===== src/rtl/mul_div_unit.sv =====
// Iterative unsigned multiply/divide unit (MUL, MULH, DIVU, REMU) with fixed latency
// and direct register-file writeback on completion.
module mul_div_unit #(
  parameter int unsigned DW   = 19,
  parameter int unsigned AW   = 4,
  parameter int unsigned ITER = 19
) (
  input  logic          clk,
  input  logic          rst_n,
  input  logic          start,
  input  logic [1:0]    op,
  input  logic [DW-1:0] opa,
  input  logic [DW-1:0] opb,
  input  logic [AW-1:0] dest,
  output logic          busy,
  output logic          done,
  output logic          wb_en,
  output logic [AW-1:0] wb_addr,
  output logic [DW-1:0] wb_data
);

  localparam int unsigned CW = $clog2(ITER + 1);

  localparam logic [1:0] S_IDLE = 2'd0;
  localparam logic [1:0] S_BUSY = 2'd1;
  localparam logic [1:0] S_DONE = 2'd2;

  localparam logic [1:0] OP_MUL  = 2'b00;
  localparam logic [1:0] OP_MULH = 2'b01;
  localparam logic [1:0] OP_DIVU = 2'b10;
  localparam logic [1:0] OP_REMU = 2'b11;

  logic [1:0]    state;
  logic [1:0]    state_next;
  logic [CW-1:0] count;
  logic [1:0]    op_q;
  logic [AW-1:0] dest_q;
  logic [DW-1:0] opnd;     // multiplicand or divisor
  logic [DW:0]   hi;       // product upper half or partial remainder
  logic [DW-1:0] lo;       // multiplier shifting out / dividend shifting into quotient

  logic [DW:0]   hi_next;
  logic [DW-1:0] lo_next;
  logic [DW:0]   mul_add;
  logic [DW:0]   mul_sum;
  logic [DW+1:0] div_sh;
  logic [DW+1:0] div_diff;
  logic [DW-1:0] result;
  logic          last;

  // One shift-add or restoring-divide step on the current datapath registers
  always_comb begin
    hi_next  = hi;
    lo_next  = lo;
    mul_add  = lo[0] ? {1'b0, opnd} : '0;
    mul_sum  = {1'b0, hi[DW-1:0]} + mul_add;
    div_sh   = {hi, lo[DW-1]};
    div_diff = div_sh - {2'b00, opnd};
    if (!op_q[1]) begin
      hi_next = {1'b0, mul_sum[DW:1]};
      lo_next = {mul_sum[0], lo[DW-1:1]};
    end else if (!div_diff[DW+1]) begin
      hi_next = div_diff[DW:0];
      lo_next = {lo[DW-2:0], 1'b1};
    end else begin
      hi_next = div_sh[DW:0];
      lo_next = {lo[DW-2:0], 1'b0};
    end
  end

  always_comb begin
    result = '0;
    case (op_q)
      OP_MUL:  result = lo_next;
      OP_MULH: result = hi_next[DW-1:0];
      OP_DIVU: result = lo_next;
      OP_REMU: result = hi_next[DW-1:0];
      default: result = '0;
    endcase
  end

  assign last = (count == CW'(ITER - 1));

  // Next-state logic
  always_comb begin
    state_next = state;
    case (state)
      S_IDLE:  if (start) state_next = S_BUSY;
      S_BUSY:  if (last) state_next = S_DONE;
      S_DONE:  state_next = S_IDLE;
      default: state_next = S_IDLE;
    endcase
  end

  always_ff @(posedge clk) begin
    if (!rst_n) state <= S_IDLE;
    else        state <= state_next;
  end

  // Datapath and registered writeback outputs
  always_ff @(posedge clk) begin
    if (!rst_n) begin
      count   <= '0;
      op_q    <= '0;
      dest_q  <= '0;
      opnd    <= '0;
      hi      <= '0;
      lo      <= '0;
      busy    <= 1'b0;
      done    <= 1'b0;
      wb_en   <= 1'b0;
      wb_addr <= '0;
      wb_data <= '0;
    end else begin
      busy    <= (state_next != S_IDLE);
      done    <= 1'b0;
      wb_en   <= 1'b0;
      wb_addr <= '0;
      wb_data <= '0;
      case (state)
        S_IDLE: begin
          if (start) begin
            op_q   <= op;
            dest_q <= dest;
            opnd   <= opb;
            hi     <= '0;
            lo     <= opa;
            count  <= '0;
          end
        end
        S_BUSY: begin
          hi    <= hi_next;
          lo    <= lo_next;
          count <= count + CW'(1);
          if (last) begin
            done    <= 1'b1;
            wb_en   <= (dest_q != '0);
            wb_addr <= dest_q;
            wb_data <= result;
          end
        end
        default: ;
      endcase
    end
  end

endmodule


===== config.mk =====
export PLATFORM = ihp-sg13g2
export DESIGN_NAME = mul_div_unit
export DESIGN_NICKNAME = d
export VERILOG_FILES = /design/src/rtl/mul_div_unit.sv
export SDC_FILE = /design/constraint.sdc
export NUM_CORES = 1
export LEC_CHECK = 0
export BUFFER_PORTS_ARGS = -buffer_cell sg13g2_buf_4
export CORE_MARGIN = 24
export CORE_UTILIZATION = 40
export DETAILED_ROUTE_END_ITERATION = 10
export PLACE_DENSITY = 0.56
export SYNTH_ARGS = -nofsm -noshare
export SYNTH_HDL_FRONTEND = slang
export SYNTH_SLANG_ARGS = --single-unit

===== constraint.sdc =====
create_clock -name clk -period 2.35 [get_ports clk]
set_input_delay 0.1175 -clock clk [delete_from_list [all_inputs] [get_ports clk]]
set_output_delay 0.1175 -clock clk [all_outputs]
set_load 0.005 [all_outputs]

After elaboration in Yosys (flattened, before gate mapping)
Cells that the tools add are included.
{"block": "totals", "reg_bits": 97, "in_bits": 47, "output_inout_bits": 26, "wordCells": 48}
{"block": "classes", "addsub": 3, "n_eq_ne": 6, "muxes": 16, "n_reduce_logical": 11}
{"op": "$pmux 19 s2", "count": 2}
{"op": "$mux 20", "count": 3}
{"op": "$mux 19", "count": 3}
{"op": "$pmux 20 s2", "count": 1}
{"op": "$sub 21x19->21", "count": 1}
{"op": "$add 19x19->20", "count": 1}
{"op": "$pmux 5 s2", "count": 1}
{"op": "$reduce_and 2->1", "count": 3}
{"op": "$add 5x1->5 const B", "count": 1}
{"op": "$eq 5x5->1 const B", "count": 1}
{"op": "$mux 5", "count": 1}
{"op": "$eq 2x1->1 const B", "count": 2}
{"op": "$eq 2x2->1 const B", "count": 2}
{"op": "$logic_not 2->1", "count": 2}
{"op": "$mux 2", "count": 2}
{"op": "$pmux 2 s2", "count": 1}
{"op": "$reduce_bool 2->1", "count": 2}
{"op": "$reduce_bool 4->1", "count": 1}
{"op": "$reduce_or 2->1", "count": 2}
{"op": "$reduce_and 3->1", "count": 1}
{"op": "$mux 1", "count": 2}
{"op": "$ne 2x2->1 const B", "count": 1}

Depth between registers and ports, before layout
Gate-level depths: netlist (run 1).
{"block": "depth", "depth_word": 4, "depth_mapped": 14, "depth_no_buf": 11}

Least setup slack after synthesis (run 1)
Ideal clock, no wire load.
{"block": "synth_timing", "path_kind": "reg2reg", "from": "reg lo[18]", "to": "reg wb_data[14]", "setup_time_ps": 118, "arrival_time_ps": 1756, "required_ps": 2232, "slack_ps": 476, "path_stages_with_launch": 15, "path_buffers": 3, "period_less_slack_ps": 1874, "path_cell_list": "dfrbpq_1 > buf_4 > nand2b_1 > a221oi_1 > a221oi_1 > buf_2 > or3_1 > a221oi_1 > nor3_2 > mux2_1 > buf_8 > nand2_2 > and2_1 > or4_1 > and4_1"}
{"block": "synth_via", "elab_chain_len": 4}
{"element": "start: declaration", "line": "40", "text": "logic [DW-1:0] lo;"}
{"element": "start signal: assignment", "line": "127", "text": "lo <= opa;"}
{"element": "start signal: assignment", "line": "133", "text": "lo <= lo_next;"}
{"element": "$sub 21x19->21", "line": "58", "text": "div_diff = div_sh - {2'b00, opnd};"}
{"element": "$mux 20", "line": "62", "text": "end else if (!div_diff[DW+1]) begin"}
{"element": "$mux 20", "line": "59", "text": "if (!op_q[1]) begin"}
{"element": "$pmux 19 s2", "line": "73", "text": "case (op_q)"}
{"element": "end signal: assignment", "line": "139", "text": "wb_data <= result;"}
{"element": "end: declaration", "line": "19", "text": "output logic [DW-1:0] wb_data"}
Every way passes these cells.
A chain may end at the register's enable or synchronous reset.

Final worst setup path (run 1)
{"block": "layout_timing", "from": "reg opnd[4]", "to": "reg hi[14]"}
{"block": "layout_via", "elab_chain_len": 4, "elab_cells_between_ends": 6, "classes_between": "2 x add/sub; 4 x mux"}
{"element": "start: declaration", "line": "38", "text": "logic [DW-1:0] opnd;"}
{"element": "start signal: assignment", "line": "125", "text": "opnd <= opb;"}
{"element": "$sub 21x19->21 / $mux 19 (equally long branches)", "line": "58, 55"}
{"element": "$mux 20 / $add 19x19->20 (equally long branches)", "line": "62, 56"}
{"element": "$mux 20 (*)", "line": "59"}
{"element": "$pmux 20 s2 (*)", "line": "120", "text": "case (state)"}
{"element": "end signal: assignment", "line": "132", "text": "hi <= hi_next;"}
{"element": "end: declaration", "line": "39", "text": "logic [DW:0] hi;"}
Mark *: on every way between the ends. The rest lies on a longest branch, timed or not.

==> results of run 1 <==
[kinds of logic (layout without fill, tap and decap cells)]
kind of cell,after synthesis,count (layout)
flops,97,97
simple gates,434,434
compound gates,277,277
other cells,1,97
mux,23,23
xor+xnor,69,69
buf+inv,144,305
[critical path, cell delays in order (launching register included)]
cell	delay (ns)
dfrbpq_1	0.24
nor2b_1	0.11
a21oi_1	0.11
nand4_1	0.19
nor3_1	0.30
nor4_2	0.12
nor3_2	0.14
mux2_1	0.29
nand2_2	0.10
buf_1	0.10
and2_1	0.11
mux2_1	0.17
o21ai_1	0.09
[synthesized netlist by cell type (5+ instances only)]
library cell and n:
nand2_1 128, a21oi_1 108, o21ai_1 100, dfrbpq_1 97, nor2_1 87, buf_1 72, xnor2_1 60, nand2b_1 52
inv_1 42, nor3_1 32, nand3_1 28, a221oi_1 27, a22oi_1 22, nor2b_1 22, mux2_1 21, a21o_1 20
and2_1 20, buf_2 16, nor4_1 12, nand4_1 11, or2_1 11, xor2_1 9, and4_1 8, buf_4 8
or3_1 8, and3_1 5, buf_8 5
[sequential cells by signal, indices dropped and copies added (netlist names)]
| register | count |
|---|---|
| hi | 20 |
| wb_en | 1 |
| count | 5 |
| done | 1 |
| wb_data | 19 |
| op_q | 2 |
| busy | 1 |
| lo | 19 |
| wb_addr | 4 |
| state | 2 |
| opnd | 19 |
| dest_q | 4 |
[cell type report]
cell class / count / area [µm²] / share of cell area [%]
multi-input combinational: 803 / 7980 / 46.9
timing repair buffer: 230 / 2490 / 14.7
sequential: 97 / 4750 / 28.0
tie: 97 / 704 / 4.14
inverter: 43 / 236 / 1.39
clock buffer: 17 / 749 / 4.41
clock inverter: 15 / 81.6 / 0.480
[worst min path at each step]
stage | to | slack (ns) | cells past startpoint
after floorplan | lo[18]$_SDFFE_PN0P_ | 0.20 | 2
after global placement | wb_addr[2]$_SDFF_PN0_ | 0.27 | 1
after detailed placement | wb_addr[1]$_SDFF_PN0_ | 0.28 | 1
after CTS | lo[7]$_SDFFE_PN0P_ | 0.02 | 3
after global routing | lo[4]$_SDFFE_PN0P_ | 0.03 | 3
final | lo[10]$_SDFFE_PN0P_ | 0.04 | 3
[routing by layer]
metal | global-route usage, % | wire [µm] | vias up
Metal5 | 0 | 0 | -
Metal4 | 0.0239 | 1070 | 0
Metal3 | 12.9 | 14600 | 177
Metal2 | 20.5 | 17600 | 3477
Metal1 | - | - | 4046
[power groups by stage]
stage	Sequential [mW]	Combinational, mW	Clock, mW
2_1_floorplan	2.34	0.475	0
3_3_place_gp	2.37	0.633	0
3_5_place_dp	2.37	0.634	0
4_1_cts	2.35	0.666	1.64
5_1_grt	2.35	0.756	1.70
6_report	2.35	0.681	1.60
[what timing repair did]
| item | in CTS | in global routing |
|---|---|---|
| gates resized for setup | 0 | 7 |
| hold buffers | 28 | 0 |
| endpoints found under the setup margin | 0 | 32 |
| hold endpoints to repair | 28 | 0 |
| setup buffers | 0 | 8 |
==> metrics.md, run 1 <==
| Metric | Value |
|---|---|
| Cell Pwr Density | `272 nW/µm²` |
| Util after Layout | `50.4%` |
| Critical path class | `reg -> reg` |
| Top post-synthesis cells by area | `dfrbpq_1 34%, a21oi_1 7.1%, nand2_1 6.7%` |
| Root Buffer | `buf_8` |
| P_int | `3.64 mW` |
| Drt initial violations | `427` |
| Maximum VDD drop | `0.00734 V` |
| Minimum hold slack | `0.0430 ns` |
| Final critical-path setup slack | `between 0.15 and 0.2 ns` |
| Critical R2R Launch | `opnd[4]$_SDFFE_PN0P_` |
| CTS tree | `built` |
| # setup viols final | `0` |
| Final non-filler cell total | `~1300` |
| Iteration count of the initial detailed-routing pass | `4` |
| Compound-gate portion of the synthesized area | `20.0%` |
| Failing checks | `fanout limit` |
| Worst slack, placed | `0.0454 ns` |
| Die area | `54800 µm²` |
| Pins Over Slew Limit | `0` |
| Hold path start | `opa[10]` |
| Drt wl/cell | `25.6 µm` |
| Leading area contributor after synthesis | `dfrbpq_1` |
| Maximum Capacitance Violations | `0` |
| GRT Resource Usage Total | `8.14%` |
| First-pass GRT wire length | `about 52000 µm` |
| Starting Density | `~41%` |
| Die height | `234 µm` |
| Max clock buf depth | `2` |
| Xor/xnor cell area share of the yosys netlist | `between 7 and 8%` |
| Initial antenna violation count | `0` |
| Worst setup path startpoint | `opnd[4]$_SDFFE_PN0P_` |
| Yosys top cell area share | `34.3%` |
| Overflow after GRT | `0` |
| Final Cycle Share | `93.4%` |
| Clk sinks | `97` |
| Yosys cell types | `36` |
| Synth Register Bits | `97` |
| Filler Cells Inserted | `between 2000 and 2500` |
| Minimum clock period | `2.20 ns` |
| Mean post-synth cell area | `13.3 µm²` |
| Vias in the first global route | `7784` |
| Routed Wire Length | `roughly 33000 µm` |
| Inst Count DP | `1234` |
| Final Cell Area | `17000 µm²` |
| Die W | `234 µm` |
| Slew @ Worst Pin | `0.518 ns` |
| Layout net count | `1336` |
| Final ANT Viol Nets | `0` |
| Via count | `7700` |
| Core ar. | `33700 µm²` |
| CP max FO | `8` |
| Seq pwr share | `50.7%` |
| Share of layout cells above drive strength 1 | `8.45%` |
| Simple-Gate Fraction of Synth Area | `26.9%` |
| Drt via density | `5.91` |
| IO Count | `73` |
| Largest net degree at the start of global routing | `17` |
| Comb power frac | `14.7%` |
| IO Port Bufs | `slightly above 70` |
| Synthesis Warnings | `1` |
| Antenna fix cells | `0` |
| Achievable frequency | `0.456 GHz` |
| Fin Setup TNS | `0 ns` |
| FF-to-FF End | `hi[14]$_SDFFE_PN0P_` |
| R2R Setup Slk | `0.15 ns` |
| Net Sw Frac | `21.3%` |
| Rows | `48` |
| Post-Synthesis Cells | `1045` |
| Setup Skew | `around 0.010 ns` |
| Post-synthesis mux area share | `3.30%` |
| Total Power | `4.63 mW` |
| Sequential fraction of the synthesis area | `34.3%` |
| Main synth FF type | `dfrbpq_1` |
| Max-fanout violation count | `1` |
| Part of the power in the clock network | `34.6%` |
| DRC | `0` |
| Placed inst area | `~16000 µm²` |
| Outcome | `finished, violations left` |
| N_taps | `0` |
| Gpl congestion | `0.503` |
| NetSw | `0.986 mW` |
| Worst Path Required | `2.53 ns` |
| Synthesized area | `13800 µm²` |
| CP Capture Point | `hi[14]$_SDFFE_PN0P_` |
| Final Hold Fails | `0` |
| WP data arrival | `2.37 ns` |
| P_leak | `1120 nW` |
| Hpwl dp | `between 20000 and 30000 µm` |
| Num CTS Buffers | `17` |
| Largest family of logic cells by synthesized area | `simple AND/OR/NAND/NOR gates` |
| Relative slew slack | `79.4%` |
| Setup crit start kind | `flip-flop` |
| Most frequent cells in the layout | `128 x nand2_1, 119 x buf_1, 108 x a21oi_1` |
| FF-to-FF path depth | `12` |
| Clock Latency Late Sink | `0.30 ns` |
| H-tree levels | `4` |
| Commonest non-fill, non-tap cell in the layout | `nand2_1` |
| Hold WC Path Type | `in -> reg` |
| Crit. End Element | `flip-flop` |
| Clock slew at reported path FFs | `0.03 ns` |
| Area growth, synth to finish | `22.7%` |
Note: power is estimated with default switching activity, not from simulation.
==> inputs of run 2 (changes only) <==
- CORE_UTILIZATION: 40 -> 56
- PLACE_DENSITY: 0.56 -> 0.79
- clock period: 2.35 -> 2 ns (I/O delays scaled with it)
==> run 2 against run 1 <==
Net effect: the flow finishes with violations (fanout limit, setup timing); largest cell class unchanged; critical path depth is 4 higher; cell count rose by 8.4%; combinational power is 43% higher; power rose by 20%; clock skew is 0.0033 ns lower; critical endpoint is now hi[17]$_SDFFE_PN0P_; non-clock buffer count increased by 109; clock power up 15%; design area increased by 6.9%; register-to-register slack lost 0.26 ns; hold slack got worse by 0.012 ns; fmax up 4.2%.
==> metrics.md, run 2 (same netlist as run 1, synthesis figures left out) <==
| Metric | Value |
|---|---|
| Outcome | `finished, violations left` |
| Failing checks | `fanout limit, setup timing` |
| Slew @ Worst Pin | `0.520 ns (+0.00216 ns)` |
| Pins Over Slew Limit | `0 (unchanged)` |
| # setup viols final | `15 (+15)` |
| Core ar. | `23700 µm² (-30%)` |
| Hpwl dp | `25800 µm (-4.8%)` |
| Largest Register | `hi` |
| Final Hold Fails | `0 (unchanged)` |
| Num CTS Buffers | `17 (unchanged)` |
| Final critical-path setup slack | `-0.106 ns (-0.261 ns)` |
| Seq pwr share | `49.5% (-1.2 points)` |
| P_leak | `460 nW (-59%)` |
| Via count | `8459 (+9.9%)` |
| Overflow after GRT | `0 (unchanged)` |
| Critical path class | `reg -> reg` |
| Crit. End Element | `flip-flop` |
| Vias in the first global route | `8057 (+3.5%)` |
| Hold WC Path Type | `in -> reg` |
| RSZ-0062 raised after global routing | `yes` |
| Maximum VDD drop | `0.0124 V (+69%)` |
| Clk sinks | `97 (unchanged)` |
| Clock slew at reported path FFs | `0.03 ns (about the same)` |
| Max FFs per register | `20 (unchanged)` |
| Util after Layout | `76.5% (+26 points)` |
| Die W | `205 µm (-12%)` |
| Root Buffer | `buf_8` |
| Clock Latency Late Sink | `0.30 ns (about the same)` |
| Gpl congestion | `0.552 (+9.6%)` |
| Achievable frequency | `0.475 GHz (+4.2%)` |
| Final Cell Area | `18200 µm² (+6.9%)` |
| Die height | `205 µm (-12%)` |
| Antenna fix cells | `0 (unchanged)` |
| Die area | `42100 µm² (-23%)` |
| R2R Setup Slk | `-0.11 ns (-0.26 ns)` |
| Minimum clock period | `2.11 ns (-0.0892 ns)` |
| Setup crit start kind | `flip-flop` |
| Worst Path Required | `2.18 ns (-0.35 ns)` |
| N_taps | `0 (unchanged)` |
| Area growth, synth to finish | `31.2%` |
| CTS tree | `built` |
| Hold Path Stages | `3 (unchanged)` |
| Max clock buf depth | `2 (unchanged)` |
| Rows | `40 (-17%)` |
| Routed Wire Length | `34200 µm (+2.7%)` |
| Placed inst area | `16200 µm² (+3.6%)` |
| Share of layout cells above drive strength 1 | `12.8% (+4.4 points)` |
| Filler Cells Inserted | `1103 (-47%)` |
| NetSw | `1.19 mW (+20%)` |
| Final non-filler cell total | `1411 (+8.4%)` |
| IO Port Bufs | `72 (unchanged)` |
| Maximum Capacitance Violations | `0 (unchanged)` |
| Starting Density | `58.3% (+17 points)` |
| Final Cycle Share | `105% (+12 points)` |
| Final ANT Viol Nets | `0 (unchanged)` |
| P_int | `4.38 mW (+20%)` |
| Max-fanout violation count | `1 (unchanged)` |
| Inst Count DP | `1306 (+5.8%)` |
| Most frequent cells in the layout | `205 x buf_1, 125 x nand2_1, 100 x o21ai_1` |
| H-tree levels | `4 (unchanged)` |
| Drt initial violations | `670 (+57%)` |
| Initial antenna violation count | `0 (unchanged)` |
| Relative slew slack | `79.3% (-0.086 points)` |
| Cell Pwr Density | `306 nW/µm² (+12%)` |
| CP max FO | `6 (-2)` |
| Commonest non-fill, non-tap cell in the layout | `buf_1` |
| First-pass GRT wire length | `51600 µm (-0.73%)` |
| Layout net count | `1445 (+8.2%)` |
| Part of the power in the clock network | `33.1% (-1.5 points)` |
| Setup Skew | `0.00701 ns (-0.00332 ns)` |
| WP data arrival | `2.29 ns (-0.08 ns)` |
| Comb power frac | `17.4% (+2.7 points)` |
| Drt via density | `6.00 (+1.4%)` |
| Largest net degree at the start of global routing | `17 (unchanged)` |
| IO Count | `73 (unchanged)` |
| Iteration count of the initial detailed-routing pass | `5 (+1)` |
| FF-to-FF path depth | `16 (+4)` |
| DRC | `0 (unchanged)` |
| GRT Resource Usage Total | `10.4% (+2.2 points)` |
| Net Sw Frac | `21.3% (about the same)` |
| Drt wl/cell | `24.2 µm (-5.3%)` |
-- run 2: cell count changes in the layout (fill, tap and decap cells not counted), sizes merged --
cell | before | now
dlygate4sd3 | 28 | 29
buf | 219 | 327
-- run 2: per-layer routing --
| layer | vias to the layer above | global-route usage, % | routed length (µm) |
|---|---|---|---|
| Metal1 | 4268 | - | - |
| Metal2 | 3785 | 27.5 | 18000 |
| Metal3 | 399 | 15.2 | 13600 |
| Metal4 | 7 | 0.167 | 2540 |
| Metal5 | - | 0 | 73 |
-- run 2: final timing paths --
| path | from | endpoint |
|---|---|---|
| setup / recovery | hi[0]$_SDFFE_PN0P_ | hi[17]$_SDFFE_PN0P_ |
| hold reg to reg | dest_q[2]$_SDFFE_PN0P_ | wb_addr[2]$_SDFF_PN0_ |
| hold / removal | opa[5] | lo[5]$_SDFFE_PN0P_ |
| setup reg to reg | hi[0]$_SDFFE_PN0P_ | hi[17]$_SDFFE_PN0P_ |
-- run 2: cell type report --
type / instances / area [µm²] / area share, %
clock buffers: 17 / 749 / 4.13
multi-input cells: 803 / 8210 / 45.2
clock inverters: 15 / 81.6 / 0.449
tie cells: 97 / 704 / 3.88
inverters: 43 / 238 / 1.31
repair buffers: 339 / 3420 / 18.8
flip-flops and latches: 97 / 4770 / 26.2
-- run 2: repair_timing --
item,in CTS,in global routing
pin swaps,20,63
hold buffers,29,0
setup buffers,8,39
resized for setup,17,52
cloned,0,0
endpoints found under the hold margin,29,0
endpoints found under the setup margin,36,39
-- run 2: power by group through the flow --
stage               Clock [mW]  Sequential [mW]  Combinational (mW)
floorplan                    0             2.75               0.558
CTS                       1.87             2.75               0.861
finish                    1.84             2.76               0.971
global placement             0             2.78               0.793
detailed placement           0             2.78               0.805
global route              1.94             2.76                1.06
-- run 2: worst max-delay path, cell delays in order (launching register included) --
cell and delay, ns:
dfrbpq_2 0.21, buf_1 0.09, o21ai_1 0.10, a221oi_1 0.18
buf_2 0.14, buf_8 0.09, o21ai_1 0.06, buf_2 0.11
buf_1 0.07, a21o_1 0.12, a221oi_1 0.18, nor4_2 0.07
buf_2 0.09, a21oi_1 0.10, xnor2_1 0.15, o21ai_1 0.11
a21o_1 0.12
-- run 2: per-stage QoR --
step                      setup WS, ns  hold WS [ns]  setup TNS, ns  power [mW]
final                           -0.106        0.0313         -0.554        5.57
after global routing            -0.212       0.00344          -3.80        5.76
after CTS                     0.000354       0.00890              0        5.48
after detailed placement        -0.191         0.273          -2.73        3.58
after global placement          -0.134         0.271          -1.47        3.57
after floorplan                  0.126         0.187              0        3.31
==> inputs of run 3 (changes only) <==
- SETUP_SLACK_MARGIN: unset -> 0.05
- TNS_END_PERCENT: unset -> 5
==> run 3 against run 2 <==
Net effect: the run still ends with fanout limit, setup timing unresolved; flip-flop and latch count stayed put; wire length is 3.7% lower; utilization is 1.7 points lower; combinational power is 6.3% lower; critical path depth is 1 lower; non-clock buffer count is 30 lower; critical endpoint is now wb_data[13]$_SDFF_PN0_.
==> metrics.md, run 3 (same netlist as run 1, synthesis figures left out) <==
| Metric | Value |
|---|---|
| Via count | `8223 (-2.8%)` |
| CTS tree | `built` |
| DRC | `0 (unchanged)` |
| Metal3 routed WL | `13300 µm (-1.9%)` |
| Critical R2R Launch | `lo[18]$_SDFFE_PN0P_` |
| Die W | `205 µm (unchanged)` |
| Initial antenna violation count | `0 (unchanged)` |
| Hold Path Stages | `3 (unchanged)` |
| Outcome | `finished, violations left` |
| Routed Wire Length | `32900 µm (-3.7%)` |
| Minimum clock period | `2.07 ns (-0.0320 ns)` |
| Setup Skew | `0.00618 ns (-0.000823 ns)` |
| Minimum hold slack | `0.0291 ns (-0.00222 ns)` |
| Max FFs per register | `20 (unchanged)` |
| Fin Setup TNS | `-0.483 ns (+0.0705 ns)` |
| Total Power | `5.51 mW (-1.0%)` |
| Clock slew at reported path FFs | `0.03 ns (about the same)` |
| Setup crit start kind | `flip-flop` |
| Commonest non-fill, non-tap cell in the layout | `buf_1` |
| Max Used Layer | `Metal5` |
| Metal4 wire len | `2130 µm (-16%)` |
| R2R Setup Slk | `-0.07 ns (+0.03 ns)` |
| Maximum Capacitance Violations | `0 (unchanged)` |
| Seq pwr share | `50.0% (+0.5 points)` |
| H-tree levels | `4 (unchanged)` |
| Achievable frequency | `0.482 GHz (+1.5%)` |
| IO Port Bufs | `72 (unchanged)` |
| Part of the power in the clock network | `33.5% (+0.4 points)` |
| FF-to-FF End | `wb_data[13]$_SDFF_PN0_` |
| Hpwl dp | `25800 µm (unchanged)` |
| Hold path start | `opa[5]` |
| Maximum VDD drop | `0.0119 V (-4.2%)` |
| Clk sinks | `97 (unchanged)` |
| Pins Over Slew Limit | `0 (unchanged)` |
| DRT Metal2 WL | `17500 µm (-2.9%)` |
| Core ar. | `23700 µm² (unchanged)` |
| Most frequent cells in the layout | `182 x buf_1, 128 x nand2_1, 101 x a21oi_1` |
| Max-fanout violation count | `1 (unchanged)` |
| Drt via density | `5.95 (-0.68%)` |
| Cell Pwr Density | `310 nW/µm² (+1.3%)` |
| Final Cycle Share | `104% (-1.6 points)` |
| First-pass GRT wire length | `51600 µm (about the same)` |
| P_int | `4.35 mW (-0.84%)` |
| Largest net degree at the start of global routing | `17 (unchanged)` |
| Relative slew slack | `81.6% (+2.3 points)` |
| CP max FO | `3 (-3)` |
| Net Sw Frac | `21.1% (-0.16 points)` |
| Final Hold Fails | `0 (unchanged)` |
| Share of layout cells above drive strength 1 | `10.7% (-2.1 points)` |
| Placed inst area | `16200 µm² (unchanged)` |
| Die height | `205 µm (unchanged)` |
| Slew @ Worst Pin | `0.462 ns (-0.0574 ns)` |
| FF-to-FF path depth | `15 (-1)` |
| Hold WC Path Type | `in -> reg` |
| Crit. End Element | `flip-flop` |
| Overflow after GRT | `0 (unchanged)` |
| Rows | `40 (unchanged)` |
| Critical path class | `reg -> reg` |
| Layout net count | `1415 (-2.1%)` |
| N_taps | `0 (unchanged)` |
| Final critical-path setup slack | `-0.0738 ns (+0.0320 ns)` |
| Drt initial violations | `670 (unchanged)` |
| WHS Endpoint | `lo[5]$_SDFFE_PN0P_` |
| Area growth, synth to finish | `28.2%` |
| Die area | `42100 µm² (unchanged)` |
| Iteration count of the initial detailed-routing pass | `5 (unchanged)` |
| WP data arrival | `2.24 ns (-0.05 ns)` |
| RSZ-0062 raised after global routing | `yes` |
| Worst Path Required | `2.17 ns (about the same)` |
| Max clock buf depth | `2 (unchanged)` |
| Antenna fix cells | `0 (unchanged)` |
| Root Buffer | `buf_8` |
| P_leak | `473 nW (+2.7%)` |
| Failing checks | `fanout limit, setup timing` |
| Comb power frac | `16.5% (-0.9 points)` |
| Starting Density | `58.3% (unchanged)` |
| GRT Resource Usage Total | `10.4% (about the same)` |
| Num CTS Buffers | `17 (unchanged)` |
| Clock Latency Late Sink | `0.30 ns (about the same)` |
| # setup viols final | `12 (-3)` |
| IO Count | `73 (unchanged)` |
| NetSw | `1.16 mW (-1.8%)` |
| Vias in the first global route | `8062 (+0.062%)` |
| Drt wl/cell | `23.8 µm (-1.6%)` |
| Largest Register | `hi` |
| Final Cell Area | `17800 µm² (-2.3%)` |
| Final ANT Viol Nets | `0 (unchanged)` |
| Gpl congestion | `0.552 (unchanged)` |
[run 3: cell types whose count changed in the layout (fill, tap and decap cells not counted), sizes merged]
cell | previous run | this run
buf | 327 | 297
[run 3: worst max-delay path by stage]
stage | from | endpoint | slack (ns) | cells after the start
final | lo[18]$_SDFFE_PN0P_ | wb_data[13]$_SDFF_PN0_ | -0.07 | 15
after global routing | lo[18]$_SDFFE_PN0P_ | wb_data[13]$_SDFF_PN0_ | -0.18 | 15
after CTS | lo[18]$_SDFFE_PN0P_ | wb_data[15]$_SDFF_PN0_ | 0.005 | 13
after detailed placement | opnd[0]$_SDFFE_PN0P_ | wb_data[6]$_SDFF_PN0_ | -0.19 | 13
after global placement | opnd[0]$_SDFFE_PN0P_ | wb_data[6]$_SDFF_PN0_ | -0.13 | 13
after floorplan | lo[18]$_SDFFE_PN0P_ | wb_data[14]$_SDFF_PN0_ | 0.13 | 14
[run 3: final cells by class]
cell class / instances / area [µm²]
inverter: 43 / 236
tie: 97 / 704
multi-input combinational: 803 / 8090
sequential: 97 / 4760
timing repair buffer: 309 / 3130
fill: 1154 / 5980
clock buffer: 17 / 749
clock inverter: 15 / 81.6
[run 3: power groups by stage]
stage,Sequential (mW),Clock [mW],Combinational [mW]
2_1_floorplan,2.75,0,0.558
3_5_place_dp,2.78,0,0.805
6_report,2.75,1.85,0.910
5_1_grt,2.76,1.94,0.995
3_3_place_gp,2.78,0,0.793
4_1_cts,2.75,1.87,0.865
[run 3: layer usage]
layer	global-route usage [%]	vias up
Metal5	0	-
Metal3	15.2	333
Metal2	27.6	3678
Metal1	-	4210
Metal4	0.167	2
[run 3: worst max-delay path, cell delays in order (launching register included)]
cell and delay, ns:
dfrbpq_2 0.18, buf_1 0.08, nor2b_2 0.09, a221oi_1 0.12, nor4_2 0.20, nor3_2 0.07, buf_2 0.10, a221oi_1 0.15
buf_4 0.14, buf_1 0.10, a21o_1 0.12, o21ai_1 0.06, xnor2_1 0.14, and4_1 0.22, nor4_2 0.06, nor3_1 0.10
[run 3: what timing repair did]
item,CTS,global route
setup endpoints to repair,37,39
hold buffers,29,0
pin swaps,19,21
resized for setup,17,17
endpoints found under the hold margin,29,0
setup buffers,10,4
[run 3: metrics by stage]
| stage | worst slack, ns | util, % | std cells |
|---|---|---|---|
| finish | -0.0738 | 74.8 | 1381 |
| global route | -0.176 | 74.8 | 1381 |
| CTS | 0.00529 | 74.3 | 1377 |
| detailed placement | -0.191 | 68.1 | 1306 |
| global placement | -0.134 | 68.1 | 1306 |
| floorplan | 0.126 | - | 1141 |
